`config.mk`:
```
export PLATFORM = asap7
export DESIGN_NAME = pe_group_sequencer
export DESIGN_NICKNAME = d
export VERILOG_FILES = /design/src/rtl/pe_seq_pkg.sv /design/src/rtl/pe_seq_phase_cnt.sv /design/src/rtl/pe_group_sequencer.sv
export SDC_FILE = /design/constraint.sdc
export NUM_CORES = 1
export LEC_CHECK = 0
export BUFFER_PORTS_ARGS = -buffer_cell BUFx2_ASAP7_75t_R
export CORE_MARGIN = 1
export CORE_UTILIZATION = 40
export CORNER = TC
export CTS_CLUSTER_SIZE = 20
export DETAILED_ROUTE_END_ITERATION = 10
export PLACE_DENSITY = 0.7
export SLEW_MARGIN = 15
export SYNTH_ARGS = -nofsm -noshare
export SYNTH_HDL_FRONTEND = slang
export SYNTH_SLANG_ARGS = --single-unit
```
`constraint.sdc`:
```
# times in ps, capacitances in fF
create_clock -name clk -period 440 [get_ports clk]
set_clock_uncertainty 20 [all_clocks]
set_input_delay 88 -clock clk [delete_from_list [all_inputs] [get_ports clk]]
set_output_delay 88 -clock clk [all_outputs]
set_load 1 [all_outputs]
```
`src/rtl/pe_seq_pkg.sv`:
```
// Shared state encoding, phase selects and counter width for the PE group sequencer.
// Phase-select values are also consumed by the software driver header generator.
package pe_seq_pkg;

    localparam int CntWidthDefault = 16;

    typedef logic [2:0] seqState_t;

    localparam seqState_t StIdle  = 3'd0;
    localparam seqState_t StClear = 3'd1;
    localparam seqState_t StLoadW = 3'd2;
    localparam seqState_t StLoadI = 3'd3;
    localparam seqState_t StLoadO = 3'd4;
    localparam seqState_t StDrain = 3'd5;
    localparam seqState_t StDone  = 3'd6;

    typedef logic [1:0] phaseSel_t;

    localparam phaseSel_t PhaseW     = 2'd0;
    localparam phaseSel_t PhaseI     = 2'd1;
    localparam phaseSel_t PhaseO     = 2'd2;
    localparam phaseSel_t PhaseDrain = 2'd3;

    // Next phase after cur finishes, skipping any phase whose count is zero.
    // A zero psum count removes both the psum load and the drain.
    function automatic seqState_t nextActiveState(input seqState_t cur, input logic wNz,
                                                  input logic iNz, input logic oNz);
        seqState_t nxt;
        nxt = StDone;
        case (cur)
            StClear: begin
                if (wNz)      nxt = StLoadW;
                else if (iNz) nxt = StLoadI;
                else if (oNz) nxt = StLoadO;
            end
            StLoadW: begin
                if (iNz)      nxt = StLoadI;
                else if (oNz) nxt = StLoadO;
            end
            StLoadI: begin
                if (oNz) nxt = StLoadO;
            end
            StLoadO: nxt = StDrain;
            default: nxt = StDone;
        endcase
        return nxt;
    endfunction

    function automatic phaseSel_t phaseOf(input seqState_t st);
        phaseSel_t ph;
        case (st)
            StLoadI: ph = PhaseI;
            StLoadO: ph = PhaseO;
            StDrain: ph = PhaseDrain;
            default: ph = PhaseW;
        endcase
        return ph;
    endfunction

endpackage

```
`src/rtl/pe_seq_phase_cnt.sv`:
```
// Per-phase word counter: clears on command, counts beats and flags the last beat.
// Wraps to zero on the last beat so the next phase starts from zero.
module pe_seq_phase_cnt
    import pe_seq_pkg::*;
#(
    parameter int CntWidth = CntWidthDefault
) (
    input  logic                clk,
    input  logic                rst,
    input  logic                clr,
    input  logic                inc,
    input  logic [CntWidth-1:0] target,
    output logic                last
);

    logic [CntWidth-1:0] count;

    // Full-width compare; a zero target never matches, but zero phases are never entered.
    assign last = (count == (target - CntWidth'(1)));

    always_ff @(posedge clk) begin
        if (!rst) begin
            count <= '0;
        end else if (clr) begin
            count <= '0;
        end else if (inc) begin
            count <= last ? '0 : (count + CntWidth'(1));
        end
    end

endmodule

```
`src/rtl/pe_group_sequencer.sv`:
```
// Command-driven sequencer for one PE group pass: clear, load W/I/O, drain results.
// Optional perf counters (perf_cycles, perf_stall) when PE_SEQ_PERF_CNT_EN is defined.
module pe_group_sequencer
    import pe_seq_pkg::*;
#(
    parameter int DataWidth = 32,
    parameter int CntWidth  = CntWidthDefault
) (
    input  logic                 clk,
    input  logic                 rst,
    input  logic                 clk_en,
    input  logic                 cmd_valid,
    output logic                 cmd_ready,
    input  logic [CntWidth-1:0]  cmd_w_cnt,
    input  logic [CntWidth-1:0]  cmd_i_cnt,
    input  logic [CntWidth-1:0]  cmd_o_cnt,
    input  logic                 src_valid,
    output logic                 src_ready,
    input  logic [DataWidth-1:0] src_data,
    output logic                 pe_aclr,
    output logic [DataWidth-1:0] pe_data,
    output logic                 pe_w_valid,
    input  logic                 pe_w_rdy,
    output logic                 pe_i_valid,
    input  logic                 pe_i_rdy,
    output logic                 pe_o_valid,
    input  logic                 pe_o_rdy,
    input  logic                 pe_out_valid,
    output logic                 pe_out_rdy,
    input  logic [DataWidth-1:0] pe_out_data,
    output logic                 dst_valid,
    input  logic                 dst_ready,
    output logic [DataWidth-1:0] dst_data,
    output logic                 busy,
    output logic                 done,
    output logic [2:0]           dbgState
`ifdef PE_SEQ_PERF_CNT_EN
    ,
    output logic [31:0]          perf_cycles,
    output logic [31:0]          perf_stall
`endif
);

    // Handshakes: a beat moves on a rising edge only when valid, ready and clk_en are all high.
    // Valid never waits on ready; the steering here is purely combinational.

    seqState_t           state;
    seqState_t           nextState;
    logic [CntWidth-1:0] cntW;
    logic [CntWidth-1:0] cntI;
    logic [CntWidth-1:0] cntO;
    logic [CntWidth-1:0] target;
    logic                lastBeat;
    logic                inLoadW;
    logic                inLoadI;
    logic                inLoadO;
    logic                inDrain;
    logic                loadRdy;
    logic                srcXfer;
    logic                drainXfer;
    logic                beat;
    logic                cmdAccept;
    logic                wNz;
    logic                iNz;
    logic                oNz;

    assign inLoadW = (state == StLoadW);
    assign inLoadI = (state == StLoadI);
    assign inLoadO = (state == StLoadO);
    assign inDrain = (state == StDrain);

    assign wNz = (cntW != '0);
    assign iNz = (cntI != '0);
    assign oNz = (cntO != '0);

    assign cmdAccept = (state == StIdle) && cmd_valid && clk_en;
    assign loadRdy   = (inLoadW && pe_w_rdy) || (inLoadI && pe_i_rdy) || (inLoadO && pe_o_rdy);
    assign srcXfer   = clk_en && src_valid && loadRdy;
    assign drainXfer = clk_en && inDrain && pe_out_valid && dst_ready;
    assign beat      = srcXfer || drainXfer;

    always_comb begin
        target = '0;
        case (phaseOf(state))
            PhaseW:     target = cntW;
            PhaseI:     target = cntI;
            PhaseO:     target = cntO;
            PhaseDrain: target = cntO;
            default:    target = '0;
        endcase
    end

    pe_seq_phase_cnt #(
        .CntWidth(CntWidth)
    ) u_phaseCnt (
        .clk   (clk),
        .rst   (rst),
        .clr   (cmdAccept),
        .inc   (beat),
        .target(target),
        .last  (lastBeat)
    );

    always_comb begin
        nextState = state;
        case (state)
            StIdle:  if (cmd_valid) nextState = StClear;
            StClear: nextState = nextActiveState(StClear, wNz, iNz, oNz);
            StLoadW, StLoadI, StLoadO: begin
                if (beat && lastBeat) nextState = nextActiveState(state, wNz, iNz, oNz);
            end
            StDrain: if (beat && lastBeat) nextState = StDone;
            StDone:  nextState = StIdle;
            default: nextState = StIdle;
        endcase
    end

    always_ff @(posedge clk) begin
        if (!rst) begin
            state <= StIdle;
        end else if (clk_en) begin
            state <= nextState;
        end
    end

    always_ff @(posedge clk) begin
        if (!rst) begin
            cntW <= '0;
            cntI <= '0;
            cntO <= '0;
        end else if (cmdAccept) begin
            cntW <= cmd_w_cnt;
            cntI <= cmd_i_cnt;
            cntO <= cmd_o_cnt;
        end
    end

    assign cmd_ready  = (state == StIdle) && clk_en;
    assign busy       = (state != StIdle);
    // done follows state, so a pass ending while clk_en is low keeps it high until resumed.
    assign done       = (state == StDone);
    assign pe_aclr    = (state == StClear) && clk_en;
    assign pe_data    = src_data;
    assign pe_w_valid = inLoadW && src_valid && clk_en;
    assign pe_i_valid = inLoadI && src_valid && clk_en;
    assign pe_o_valid = inLoadO && src_valid && clk_en;
    assign src_ready  = loadRdy && clk_en;
    assign dst_valid  = inDrain && pe_out_valid && clk_en;
    assign pe_out_rdy = inDrain && dst_ready && clk_en;
    assign dst_data   = pe_out_data;
    assign dbgState   = state;

`ifdef PE_SEQ_PERF_CNT_EN
    logic stallNow;

    assign stallNow = clk_en && (((inLoadW || inLoadI || inLoadO) && src_valid && !loadRdy)
                                 || (inDrain && pe_out_valid && !dst_ready));

    always_ff @(posedge clk) begin
        if (!rst) begin
            perf_cycles <= '0;
            perf_stall  <= '0;
        end else if (cmdAccept) begin
            perf_cycles <= '0;
            perf_stall  <= '0;
        end else begin
            if (busy && clk_en && (perf_cycles != '1)) perf_cycles <= perf_cycles + 32'd1;
            if (stallNow && (perf_stall != '1))        perf_stall  <= perf_stall + 32'd1;
        end
    end
`endif

endmodule
```
# Yosys cells after proc, flatten, opt, wreduce, memory -nomap -nowiden
# Index checks and enable logic that the tools add are counted.
# word_totals
register_bits	67
wordCells	69
input_bits	122
# classes
add_sub_neg	2
muxes	11
eq_ne	13
bitwise_logic	1
reduce_logical	37
# ops
cell	n
one-hot mux 16 bit (3 select lines)	1
nonzero test 16 bit	3
logical AND 1 bit	24
adder 16 x 1 -> 16 bit, second input constant	1
equality test 16 bit	1
2-to-1 mux 16 bit	1
subtractor 16 x 1 -> 16 bit, second input constant	1
2-to-1 mux 3 bit	5
one-hot mux 3 bit (4 select lines)	1
equality test 3 bit, second input constant	3
one-hot mux 3 bit (3 select lines)	1
equality test 3 x 2 -> 1 bit, second input constant	2
one-hot mux 2 bit (3 select lines)	1
equality test 2 bit, second input constant	2
inequality test 2 bit, second input constant	2
AND reduction 4 bit	1
OR reduction 2 bit	2
equality test 3 x 1 -> 1 bit, second input constant	1
zero test 3 bit	1
logical OR 1 bit	3
nonzero test 3 bit	1
OR reduction 3 bit	1
equality test 2 x 1 -> 1 bit, second input constant	1
zero test 2 bit	1
other kinds (3)	3

# Longest topological paths before layout
# Gate-level depths: netlist (run 1).
# depth
word_depth	10
depth_mapped	15
ltp_nobuf	10

# Hierarchy
# From an unflattened synthesis (run 1), not the netlist that was laid out.
# unflattened
cells_unflattened	475
hier_area_um2	61.761
# modules_own_cells
mod	seq_area_each_um2	cells_per_inst	instances	area_per_inst_um2
pe_group_sequencer	14.872	336	1	43.230
pe_seq_phase_cnt	4.666	139	1	18.531

# Worst setup path after synthesis (run 1)
# OpenSTA, ideal clock, no wires.
# synth_path
kind	register to register
startpoint	register state[1], in the netlist dbgState[1]
endpoint	register u_phaseCnt.count[0]
slack_ps	-58.9
n_path_buf	4
synth_period_minus_slack_ps	498.9
t_arrival_ps	473.9
path_stages_with_launch	15
cell_sequence	DFFHQNx1 INVx3 BUFx3 BUFx3 AND4x1 AO221x1 AND4x1 AND5x1 XNOR2x2 OR3x1 OR5x1 BUFx3 AND3x2 BUFx6f AND2x4
# synth_via
elab_chain_len	8
# synth_lines
element	line_no	source
start: declaration	pe_group_sequencer.sv:47	seqState_t state;
start signal: assignment	pe_group_sequencer.sv:120	state <= StIdle;
start signal: assignment	pe_group_sequencer.sv:122	state <= nextState;
equality test 3 bit (tied with other cells)	pe_seq_pkg.sv:51, pe_group_sequencer.sv:70	
one-hot mux 2 bit (3 select lines)	pe_seq_pkg.sv:51	case (st)
equality test 2 bit	pe_group_sequencer.sv:84	case (phaseOf(state))
OR reduction 2 bit (no source line)	--	
one-hot mux 16 bit (3 select lines)	pe_group_sequencer.sv:84	
subtractor 16 x 1 -> 16 bit	pe_seq_phase_cnt.sv:19	assign last = (count == (target - CntWidth'(1)));
equality test 16 bit	pe_seq_phase_cnt.sv:19	
2-to-1 mux 16 bit	pe_seq_phase_cnt.sv:27	count <= last ? '0 : (count + CntWidth'(1));
end signal: assignment	pe_seq_phase_cnt.sv:27	
end: declaration	pe_seq_phase_cnt.sv:16	logic [CntWidth-1:0] count;
# Parallel ways exist; a longest one is shown, timed or not.
# A chain may end at the register's enable or synchronous reset.

# Worst setup path in the final report (run 1)
# layout_path
startpoint	register state[1], in the netlist dbgState[1]
endpoint	register state[2], in the netlist dbgState[2]
# layout_via
elab_chain_len	10
# layout_lines
element	line_no
equality test 3 bit (tied with other cells)	pe_seq_pkg.sv:51, pe_group_sequencer.sv:70, pe_group_sequencer.sv:106
one-hot mux 2 bit (3 select lines)	pe_seq_pkg.sv:51
equality test 2 bit	pe_group_sequencer.sv:84
OR reduction 2 bit (no source line)	--
one-hot mux 16 bit (3 select lines)	pe_group_sequencer.sv:84
subtractor 16 x 1 -> 16 bit	pe_seq_phase_cnt.sv:19
equality test 16 bit	pe_seq_phase_cnt.sv:19
logical AND 1 bit	pe_group_sequencer.sv:110, pe_group_sequencer.sv:112
inequality test 2 bit (no source line) / inequality test 2 x 1 -> 1 bit (equally long branches)	--
AND reduction 4 bit (no source line)	--
# Parallel ways exist; a longest one is shown, timed or not. The select of a mux whose other input is x is not followed.

==> results of run 1 <==
==> sequential cells by signal, indices dropped and copies added (netlist names) <==
register / flops
u_phaseCnt.count: 16
cntO: 16
cntW: 16
dbgState: 3
cntI: 16
==> cell families (layout without fill, tap and decap cells) <==
| kind of cell | after synthesis | in the layout | synth area share (%) |
|---|---|---|---|
| xor+xnor | 24 | 24 | 5.86 |
| compound gates | 132 | 132 | 24.2 |
| flops | 67 | 67 | 29.6 |
| simple gates | 188 | 188 | 27.3 |
| buf+inv | 115 | 188 | 13.0 |
==> cell type report <==
| cell class | instances | area, sq um |
|---|---|---|
| Fill cell | 798 | 86.1 |
| Multi-Input combinational cell | 344 | 38.0 |
| Sequential cell | 67 | 19.5 |
| Timing Repair Buffer | 162 | 13.9 |
| Tap cell | 94 | 2.74 |
| Clock buffer | 10 | 1.12 |
| Inverter | 13 | 0.729 |
| Clock inverter | 2 | 0.175 |
| Timing Repair inverter | 1 | 0.0583 |
==> worst register-to-register path: cells and delay by family (launching register included) <==
kind / cells / stage delay [ps]
flops: 1 / 72
compound gates: 4 / 113
simple gates: 4 / 163
buf+inv: 3 / 75
xor+xnor: 1 / 37
==> synthesized netlist by cell type (2+ instances only) <==
cell      number  share of area, %
OA211x2       64                11
AO31x2         2              0.71
NOR2x1         4              0.53
BUFx3          7              0.93
AND3x1        21               2.8
OR3x1         15               2.0
XOR2x2        11               2.7
AND2x4         6               1.3
OR4x1          6              0.93
AOI211x1       8               2.1
AND3x2         5              0.77
AO221x1        6               1.3
AND4x1        34               5.3
AO21x1        30               4.0
BUFx4f         2              0.35
INVx3          2              0.22
BUFx2         89               9.8
DFFHQNx1      67                30
AOI21x1        2              0.35
NAND2x1       53               7.0
OR5x1          3              0.53
BUFx6f         4              0.88
OA21x2         3              0.46
AND5x1         5              0.88
AND2x2        26               3.5
XNOR2x2       12               2.9
NOR3x1         3              0.73
OAI21x1       10               1.8
INVx1         10              0.66
AO211x2        4               1.4
OR2x2          6              0.80
==> cells in the final DEF (no fill, tap or decap), drive strengths merged, types with 11 or more instances in the layout <==
cell    Yosys  routed
AND2       32      32
AND3       26      26
AND4       34      34
AO21       30      30
BUF       102     172
DFFHQN     67      67
INV        13      16
NAND2      53      53
OA211      64      64
OR3        15      15
XNOR2      13      13
XOR2       11      11
==> stage by stage <==
step / worst slack, ps / power (uW) / util [%] / instances / setup TNS, ps
after detailed placement: -44.7 / 553 / 45.5 / 674 / -674
after global placement: -41.9 / 549 / 45.5 / 674 / -619
after CTS: -42.4 / 663 / 46.7 / 689 / -652
after global routing: -56.8 / 689 / 47.0 / 693 / -891
final: -45.4 / 666 / 47.0 / 693 / -680
after floorplan: -44.7 / 487 / - / 526 / -669
==> repair_timing <==
item | 4_1_cts | 5_1_grt
pin swaps | 3 | 4
resized for setup | 11 | 2
setup buffers | 2 | 3
endpoints found under the setup margin | 19 | 19
gates cloned | 1 | 1
==> metal layers <==
layer / part of all wire, % / vias up / global-route usage (%)
M7: 0 / - / 0
M3: 50 / 249 / 16.0
M1: - / 1980 / -
M2: 37 / 2634 / 16.1
M4: 8.4 / 158 / 2.94
M5: 4.5 / 20 / 2.59
M6: 0.14 / 0 / 0.316
==> where the power goes <==
part	total (uW)	switching, uW	internal (uW)
clock	109	60.4	48.6
sequential	222	15.9	206
combinational	335	143	192
==> path summary, 6_finish.rpt <==
kind | start | endpoint | slack [ps] | cells after the start
worst max register to register | dbgState[1] | dbgState[2] | -45 | 12
worst max-delay path | dbgState[1] | dbgState[2] | -45 | 12
worst min-delay path | cmd_o_cnt[0] | cntO[0] | 35 | 2
worst min register to register | u_phaseCnt.count[13] | u_phaseCnt.count[13] | 54 | 2
==> qor.yml, run 1 <==
outcome: "finished with violations"
violations: "negative setup slack"
clk_pin_slew_ps: 22
fin_ws_ps: -45.4
vias: 5041
hold_violations: 0
grt_pass1_wl_um: 2260
routed_wl_um: 1430
rows: 47
antenna_left: 0
remaining_drc_errors: 0
first_global_vias: 4747
critPathTopFamily: "simple AND/OR/NAND/NOR gates"
ys_seq_area_share_pct: 29.6
finalCriticalPeriod_ps: 485
htreeDepth: 3
fp.dieW_um: 14.8
start_util_pct: 40.6
wl_m3_um: 716
worst_ir_drop_vdd_mv: 2.22
worst_hold_slack_ps: 34.6
wl_m2_um: 530
drv_slew: 0
place_area_sq_um: 73.9
synth_ff_type: "DFFHQNx1"
worst-setup-path-type: "reg2reg"
clk_path_buf_depth: 2
ys.warnings.count: 1
die_h_um: 14.8
syn_avg_cell_area_sq_um: 0.125
ys_seq_elements: 67
cts_tree: "done"
area_delta_synth_final_pct: 15.8
avgViaCountPerCell: 7.27
cts_sinks: 67
crit_buf_inv: 3
hold_buffers: 0
min_path_type: "in2reg"
timing.final.crit_share_pct: 110
slew-limit-headroom_pct: 50.0
p_per_area_nw_per_um2: 8730
cp.arrival_ps: 522
grt-ovfl-total: 0
synth_cell_types: 37
firstDrtPassIters: 4
crit_slowest_cell: "DFFHQNx1"
ios: 199
clk_latency_ps: 63
tightest_slew_ps: 160
synthCells: 526
drt-wirelength-per-cell_um: 2.07
leakage_uw: 0.0748
drv_cap: 0
nets: 720
rsz0062_at_grt: "yes"
syn_nets: 648
async_reset_ff_share_pct: 0
place.port_buffers: 70
grt_max_degree: 66
place_congestion: 0.563
coreArea_sq_um: 162
syn_area_sq_um: 65.9
root_buffer: "BUFx4"
drive_above_1_share_pct: 53.1
startpoint_type: "flop"
cts_buffers: 9
setup_violations: 19
end_kind: "flop"
antenna_cells: 0
worstPathCellList: "INVx2 -> BUFx3 -> OA211x2 -> AO211x2 -> AND4x2 -> AND5x1 -> XNOR2x2 -> OR3x1 -> OR5x1 -> BUFx6f -> AO211x2 -> OA211x2"
hpwl_um: 1120
clock.fmax_mhz: 2060
m4_wirelength_um: 120
fin_area_sq_um: 76.3
die-area_sq_um: 220
drt-initial-drc-count: 129
worst-endpoint-required_ps: 476
crit_path_max_incr_delay_ps: 72
crit_fanout: 6
grt_usage_pct: 7.79
No activity file was read; power rests on OpenSTA's default activity.
==> inputs of run 2 (changes only) <==
--- a/config.mk
+++ b/config.mk
@@ -5,13 +5,13 @@
 export SDC_FILE = /design/constraint.sdc
 export NUM_CORES = 1
 export LEC_CHECK = 0
-export BUFFER_PORTS_ARGS = -buffer_cell BUFx2_ASAP7_75t_R
 export CORE_MARGIN = 1
 export CORE_UTILIZATION = 40
 export CORNER = TC
-export CTS_CLUSTER_SIZE = 20
+export CTS_BUF_LIST = BUFx4_ASAP7_75t_R BUFx8_ASAP7_75t_R
+export CTS_CLUSTER_SIZE = 10
 export DETAILED_ROUTE_END_ITERATION = 10
-export PLACE_DENSITY = 0.7
+export DONT_BUFFER_PORTS = 1
 export SLEW_MARGIN = 15
 export SYNTH_ARGS = -nofsm -noshare
 export SYNTH_HDL_FRONTEND = slang
==> run 2 against run 1 <==
  * The flow still finishes with violations (negative setup slack)
  * Clock power up 9%
  * Flip-flop and latch count unchanged
  * Power down 0.42%
  * Register-to-register slack better by 3 ps
  * Combinational power down 4%
  * Design area down 6.8%
  * Utilization down 3.2 points
  * Worst hold slack worse by 18 ps
  * Sequential power about the same
  * Worst setup slack better by 2.5 ps
==> qor.yml, run 2 (synthesis gave the netlist of run 1 again) <==
finalCriticalPeriod_ps: 483  # -2.52 ps
area_delta_synth_final_pct: 7.94
worst-setup-path-type: "reg2reg"
crit_buf_inv: 3  # unchanged
grt_max_degree: 91  # +38%
crit_slowest_cell: "DFFHQNx1"
m4_wirelength_um: 116  # -3.3%
pwr-share-seq_pct: 33.4  # about the same
nFillCells: 808  # +1.3%
setup_violations: 19  # unchanged
ios: 199  # unchanged
fp.dieW_um: 14.8  # unchanged
tightest_slew_ps: 204  # +44.3 ps
die-area_sq_um: 220  # unchanged
finalPower_uw: 663  # -0.42%
die_h_um: 14.8  # unchanged
nets: 644  # -11%
clock.fmax_mhz: 2070  # +0.52%
power.internal_uw: 440  # -1.4%
wl_m3_um: 680  # -5.0%
routed_wl_um: 1420  # -1.0%
hold_violations: 0  # unchanged
min_path_type: "in2reg"
grt_usage_pct: 7.75  # -0.044 points
hpwl_um: 1110  # -0.95%
critPathTopFamily: "simple AND/OR/NAND/NOR gates"
wl_m2_um: 522  # -1.5%
clk_latency_ps: 64  # about the same
avgViaCountPerCell: 7.63  # +4.8%
leakage_uw: 0.0690  # -7.8%
grt_pass1_wl_um: 2220  # -1.6%
mostFrequentLayoutCells: "BUFx3 (72), DFFHQNx1 (67), OA211x2 (64)"
htreeDepth: 3  # unchanged
antenna_left: 0  # unchanged
start_util_pct: 40.6  # unchanged
final_common_cell: "BUFx3"
hold_buffers: 0  # unchanged
end_kind: "flop"
violations: "negative setup slack"
drt-initial-drc-count: 142  # +10%
grt-ovfl-total: 0  # unchanged
crit_fanout: 14  # +8
cts_tree: "done"
outcome: "finished with violations"
crit_path_max_incr_delay_ps: 63  # -9 ps
drive_above_1_share_pct: 46.9  # -6.2 points
p_per_area_nw_per_um2: 9320  # +6.8%
slew-limit-headroom_pct: 36.2  # -14 points
coreArea_sq_um: 162  # unchanged
top_layer: "M6"
startpoint_type: "flop"
drv_cap: 0  # unchanged
drv_slew: 0  # unchanged
worst-endpoint-required_ps: 482  # +5 ps
pwr-share-clk_pct: 18.0  # +1.6 points
antenna_cells: 0  # unchanged
worst_ir_drop_vdd_mv: 1.76  # -21%
remaining_drc_errors: 0  # unchanged
comb_power_share_pct: 48.7  # -1.6 points
clk_pin_slew_ps: 24  # +2 ps
timing.final.crit_share_pct: 110  # -0.57 points
vias: 4736  # -6.1%
cts_sinks: 67  # unchanged
root_buffer: "BUFx4"
worstPathCellList: "BUFx6f -> BUFx12f -> AND2x4 -> AO21x1 -> AO221x1 -> OA211x2 -> AND4x1 -> OR4x1 -> AND3x1 -> OR5x1 -> BUFx6f -> AO211x2 -> OA211x2"
drt-wirelength-per-cell_um: 2.29  # +10%
clk_path_buf_depth: 2  # unchanged
pre_cts_ws_ps: -56.0  # -11.3 ps
rsz0062_at_grt: "yes"
place_congestion: 0.542  # -3.6%
cp.arrival_ps: 525  # +3 ps
p_sw_uw: 223  # +1.6%
switching_share_pct: 33.7  # +0.67 points
firstDrtPassIters: 3  # -1
fin_ws_ps: -42.9  # +2.52 ps
cts_buffers: 9  # unchanged
place.port_buffers: 0  # -100%
first_global_vias: 4557  # -4.0%
rows: 47  # unchanged
==> run 2: worst register-to-register path, delay by kind of cell (launching register included) <==
kind                   cells  stage delay, ps
AO/OA/AOI/OAI              5             154
buffers and inverters      3              83
AND/OR/NAND/NOR            5             161
flip-flops                 1              63
==> run 2: path summary, 6_finish.rpt <==
check | start | depth (start not counted) | slack, ps | endpoint
worst max register to register | dbgState[2] | 13 | -43 | dbgState[2]
worst min register to register | u_phaseCnt.count[13] | 2 | 51 | u_phaseCnt.count[13]
worst min-delay path | cmd_o_cnt[15] | 1 | 17 | cntO[15]
worst max-delay path | dbgState[2] | 13 | -43 | dbgState[2]
==> run 2: layout make-up <==
cell class                 instances  area (sq um)  share of cell area, %
multi-input combinational        344          38.0                   53.4
sequential                        67          19.5                   27.5
timing repair buffer              87          8.57                   12.1
tap                               94          2.74                   3.85
clock buffer                      10          1.09                   1.54
inverter                          13         0.700                  0.984
clock inverter                     6         0.481                  0.676
==> run 2: repair_timing <==
action,in CTS,in global routing
endpoints found under the setup margin,19,19
gates resized for setup,6,0
setup buffers,2,0
pin swaps,2,0
hold endpoints to repair,0,0
==> run 2: power by group through the flow <==
| stage | clock [uW] | sequential [uW] | combinational [uW] |
|---|---|---|---|
| after detailed placement | 0 | 229 | 316 |
| after floorplan | 0 | 226 | 260 |
| final | 119 | 221 | 323 |
| after global routing | 127 | 222 | 337 |
| after global placement | 0 | 229 | 312 |
| after CTS | 121 | 221 | 322 |
==> run 2: layer usage <==
metal  global-route usage [%]  vias to the layer above
M2                       15.5                     2481
M3                       15.4                      238
M6                       1.12                        0
M5                       3.38                       54
M7                          0                        -
M4                       2.84                      130
M1                          -                     1833
==> run 2: through the flow <==
step | instance area, sq um | TNS (ps) | hold slack (ps) | util [%] | cells
floorplan | 66.4 | -669 | 47.4 | - | 526
detailed placement | 69.0 | -902 | 51.0 | 42.5 | 603
global route | 71.1 | -932 | 11.2 | 43.8 | 621
finish | 71.1 | -741 | 16.7 | 43.8 | 621
global placement | 69.0 | -830 | 50.9 | 42.5 | 603
CTS | 71.1 | -717 | 13.9 | 43.8 | 621
==> inputs of run 3 (changes only) <==
--- a/config.mk
+++ b/config.mk
@@ -5,13 +5,17 @@
 export SDC_FILE = /design/constraint.sdc
 export NUM_CORES = 1
 export LEC_CHECK = 0
+export ABC_AREA = 1
+export CELL_PAD_IN_SITES_DETAIL_PLACEMENT = 1
+export CELL_PAD_IN_SITES_GLOBAL_PLACEMENT = 2
 export CORE_MARGIN = 1
-export CORE_UTILIZATION = 40
+export CORE_UTILIZATION = 36
 export CORNER = TC
 export CTS_BUF_LIST = BUFx4_ASAP7_75t_R BUFx8_ASAP7_75t_R
 export CTS_CLUSTER_SIZE = 10
 export DETAILED_ROUTE_END_ITERATION = 10
 export DONT_BUFFER_PORTS = 1
+export PLACE_DENSITY_LB_ADDON = 0.1
 export SLEW_MARGIN = 15
 export SYNTH_ARGS = -nofsm -noshare
 export SYNTH_HDL_FRONTEND = slang
==> run 3 against run 2 <==
  * The flow still finishes with violations (negative setup slack)
  * Combinational power is 46% lower
  * Power is 23% lower
  * Utilization is 2.0 points lower
  * Critical path type unchanged
  * Largest power group is now sequential cells
  * Highest routed layer unchanged
==> qor.yml, run 3 <==
synthCells: 652  # +24%
hpwl_um: 1550  # +40%
worst_ir_drop_vdd_mv: 1.65  # -6.1%
ys.warnings.count: 1  # unchanged
fin_cells: 820  # +32%
outcome: "finished with violations"
violations: "negative setup slack"
hold_violations: 0  # unchanged
synthTopCellsByCount: "BUFx2 (81), INVx1 (74), OA21x2 (74)"
syn_nets: 774  # +19%
pwr-share-seq_pct: 39.8  # +6.4 points
leakage_uw: 0.0904  # +31%
critPathTopFamily: "simple AND/OR/NAND/NOR gates"
antenna_left: 0  # unchanged
cts_sinks: 67  # unchanged
rsz0062_at_grt: "yes"
setup_tns_ps: -452  # +289 ps
finalCriticalPeriod_ps: 469  # -13.6 ps
synth_cell_types: 38  # +2.7%
worstPathCellList: "BUFx6f -> BUFx12f -> NAND2x2 -> BUFx3 -> NAND3x1 -> NAND2x2 -> BUFx3 -> OAI21x1 -> NAND2x1 -> XOR2x2 -> NOR2x1 -> NAND2x1 -> NOR2x1 -> NAND3x1 -> NOR2x1 -> BUFx3 -> AOI21x1 -> OAI21x1 -> AOI21x1"
crit_buf_inv: 5  # +2
grt_max_degree: 50  # -45%
synth_ff_type: "DFFHQNx1"
end_kind: "flop"
firstDrtPassIters: 3  # unchanged
cp.arrival_ps: 500  # -24 ps
startpoint_type: "flop"
p_sw_uw: 182  # -19%
yosys.area.top_type: "DFFHQNx1"
clock.fmax_mhz: 2130  # +2.9%
die-area_sq_um: 282  # +28%
crit_fanout: 5  # -9
mostFrequentLayoutCells: "BUFx3 (102), OA21x2 (74), INVx1 (73)"
first_global_vias: 5304  # +16%
crit_slowest_cell: "DFFHQNx1"
antenna_cells: 0  # unchanged
rows: 54  # +15%
crit_path_max_incr_delay_ps: 58  # -6 ps
syn_area_sq_um: 78.8  # +20%
worst-r2r-cell-count: 19  # +6
die_h_um: 16.8  # +13%
worst-setup-path-type: "reg2reg"
grt_pass1_wl_um: 2870  # +29%
ys_seq_elements: 67  # unchanged
final_common_cell: "BUFx3"
power.internal_uw: 328  # -25%
nets: 829  # +29%
drive_above_1_share_pct: 44.8  # -2.1 points
drt-wirelength-per-cell_um: 2.30  # +0.50%
synth_most_common_cell: "BUFx2"
async_reset_ff_share_pct: 0  # unchanged
synth_top_area_share_pct: 24.8  # -4.9 points
cts_tree: "done"
drv_slew: 0  # unchanged
worst-endpoint-required_ps: 471  # -11 ps
slew-limit-headroom_pct: 67.7  # +31 points
remaining_drc_errors: 0  # unchanged
grt_usage_pct: 8.20  # +0.45 points
cts_buffers: 9  # unchanged
clk_pin_slew_ps: 27  # +4 ps
place_congestion: 0.561  # +3.4%
min_path_cells: 2  # +1
place.port_buffers: 0  # unchanged
clk_latency_ps: 67  # +3 ps
coreArea_sq_um: 215  # +32%
fp.dieW_um: 16.8  # +13%
yosys-top-cells-area: "DFFHQNx1 (25%), OA21x2 (9.6%), BUFx2 (7.5%), NAND2x1 (7.1%), NAND3x1 (5.9%)"
clk_path_buf_depth: 2  # unchanged
comb_power_share_pct: 34.2  # -15 points
ys_seq_area_share_pct: 24.8  # -4.9 points
switching_share_pct: 35.6  # +1.9 points
timing.final.crit_share_pct: 107  # -3.1 points
setup_violations: 19  # unchanged
drv_cap: 0  # unchanged
routed_wl_um: 1880  # +33%
start_util_pct: 36.7  # -3.9 points
p_per_area_nw_per_um2: 5670  # -39%
drt-initial-drc-count: 48  # -66%
dpl.cell_count: 772  # +28%
cp_num_cells: 19  # +6
vias: 5487  # +16%
avgViaCountPerCell: 6.69  # -12%
tightest_slew_ps: 104  # -101 ps
syn_avg_cell_area_sq_um: 0.121  # -3.5%
pwr-share-clk_pct: 26.0  # +8.0 points
min_path_type: "in2reg"
htreeDepth: 3  # unchanged
fin_ws_ps: -29.3  # +13.6 ps
area_delta_synth_final_pct: 14.1
root_buffer: "BUFx4"
ios: 199  # unchanged
grt-ovfl-total: 0  # unchanged
-- run 3: changes by cell type after synthesis, sizes merged, moves of 14 or more --
cell	change
OA21	+71
INV	+66
NOR2	+55
OA211	-51
NAND3	+30
AND4	-26
AOI21	+24
AO21	-23
AND2	-21
OAI21	+21
NAND2	+18
AND3	-14
-- run 3: per-layer routing --
metal  vias to the layer above  wire (um)  global-route usage [%]
M4                         139        128                    2.95
M3                         177        897                    16.3
M6                           0          4                   0.357
M7                           -          0                       0
M1                        2191          -                       -
M2                        2954        761                    18.0
M5                          26         91                    2.51
-- run 3: cells by family (layout without fill, tap and decap cells) --
group	Yosys count	in the layout	share of synthesized area (%)
xor gates and xnor gates	27	27	5.51
DFF	67	67	24.8
and+or+nand+nor	220	220	31.4
AOI/OAI and AO/OA	167	167	24.0
buffers and inverters	171	231	14.3
-- run 3: path summary, 6_finish.rpt --
path | slack (ps) | end | from
worst max-delay path | -29 | dbgState[2] | dbgState[1]
worst min-delay path | 4 | cntI[4] | cmd_i_cnt[4]
worst max register to register | -29 | dbgState[2] | dbgState[1]
worst min register to register | 40 | u_phaseCnt.count[5] | u_phaseCnt.count[5]
-- run 3: metrics by stage --
stage / setup slack (ps) / hold WS [ps] / area, sq um / power [uW] / utilization (%)
6_report: -29.3 / 3.72 / 89.9 / 510 / 41.8
2_1_floorplan: -61.8 / 36.5 / 78.8 / 350 / -
4_1_cts: -32.4 / 1.11 / 88.2 / 509 / 41.0
5_1_grt: -47.0 / 0.237 / 89.9 / 527 / 41.8
3_3_place_gp: -36.6 / 38.9 / 84.2 / 375 / 39.2
3_5_place_dp: -42.1 / 39.4 / 84.2 / 377 / 39.2
-- run 3: what timing repair did --
item / in CTS / in global routing
hold endpoints to repair: 0 / 13
setup endpoints to repair: 19 / 19
pin swaps: 25 / 14
setup buffers: 10 / 7
resized for setup: 18 / 4
cloned: 2 / 0
hold buffers: 0 / 13
-- run 3: worst register-to-register path: stages, from the launching register on --
cell	delay (ps)
DFFHQNx1	58
BUFx6f	26
BUFx12f	22
NAND2x2	14
BUFx3	23
NAND3x1	27
NAND2x2	20
BUFx3	27
OAI21x1	18
NAND2x1	13
XOR2x2	36
NOR2x1	13
NAND2x1	15
NOR2x1	15
NAND3x1	15
NOR2x1	17
BUFx3	20
AOI21x1	24
OAI21x1	16
AOI21x1	16
-- run 3: area by class of cell --
cell class,instances,area [sq um]
inverter,79,3.63
multi-input combinational,414,48.5
clock buffer,9,0.919
tap,108,3.15
fill,1360,125
timing repair buffer,136,13.0
clock inverter,7,1.15
sequential,67,19.5
-- run 3: power by group through the flow --
stage	sequential, uW	clock (uW)	combinational, uW
2_1_floorplan	209	0	141
3_3_place_gp	211	0	164
3_5_place_dp	211	0	166
4_1_cts	203	134	172
5_1_grt	204	141	183
6_report	203	132	174
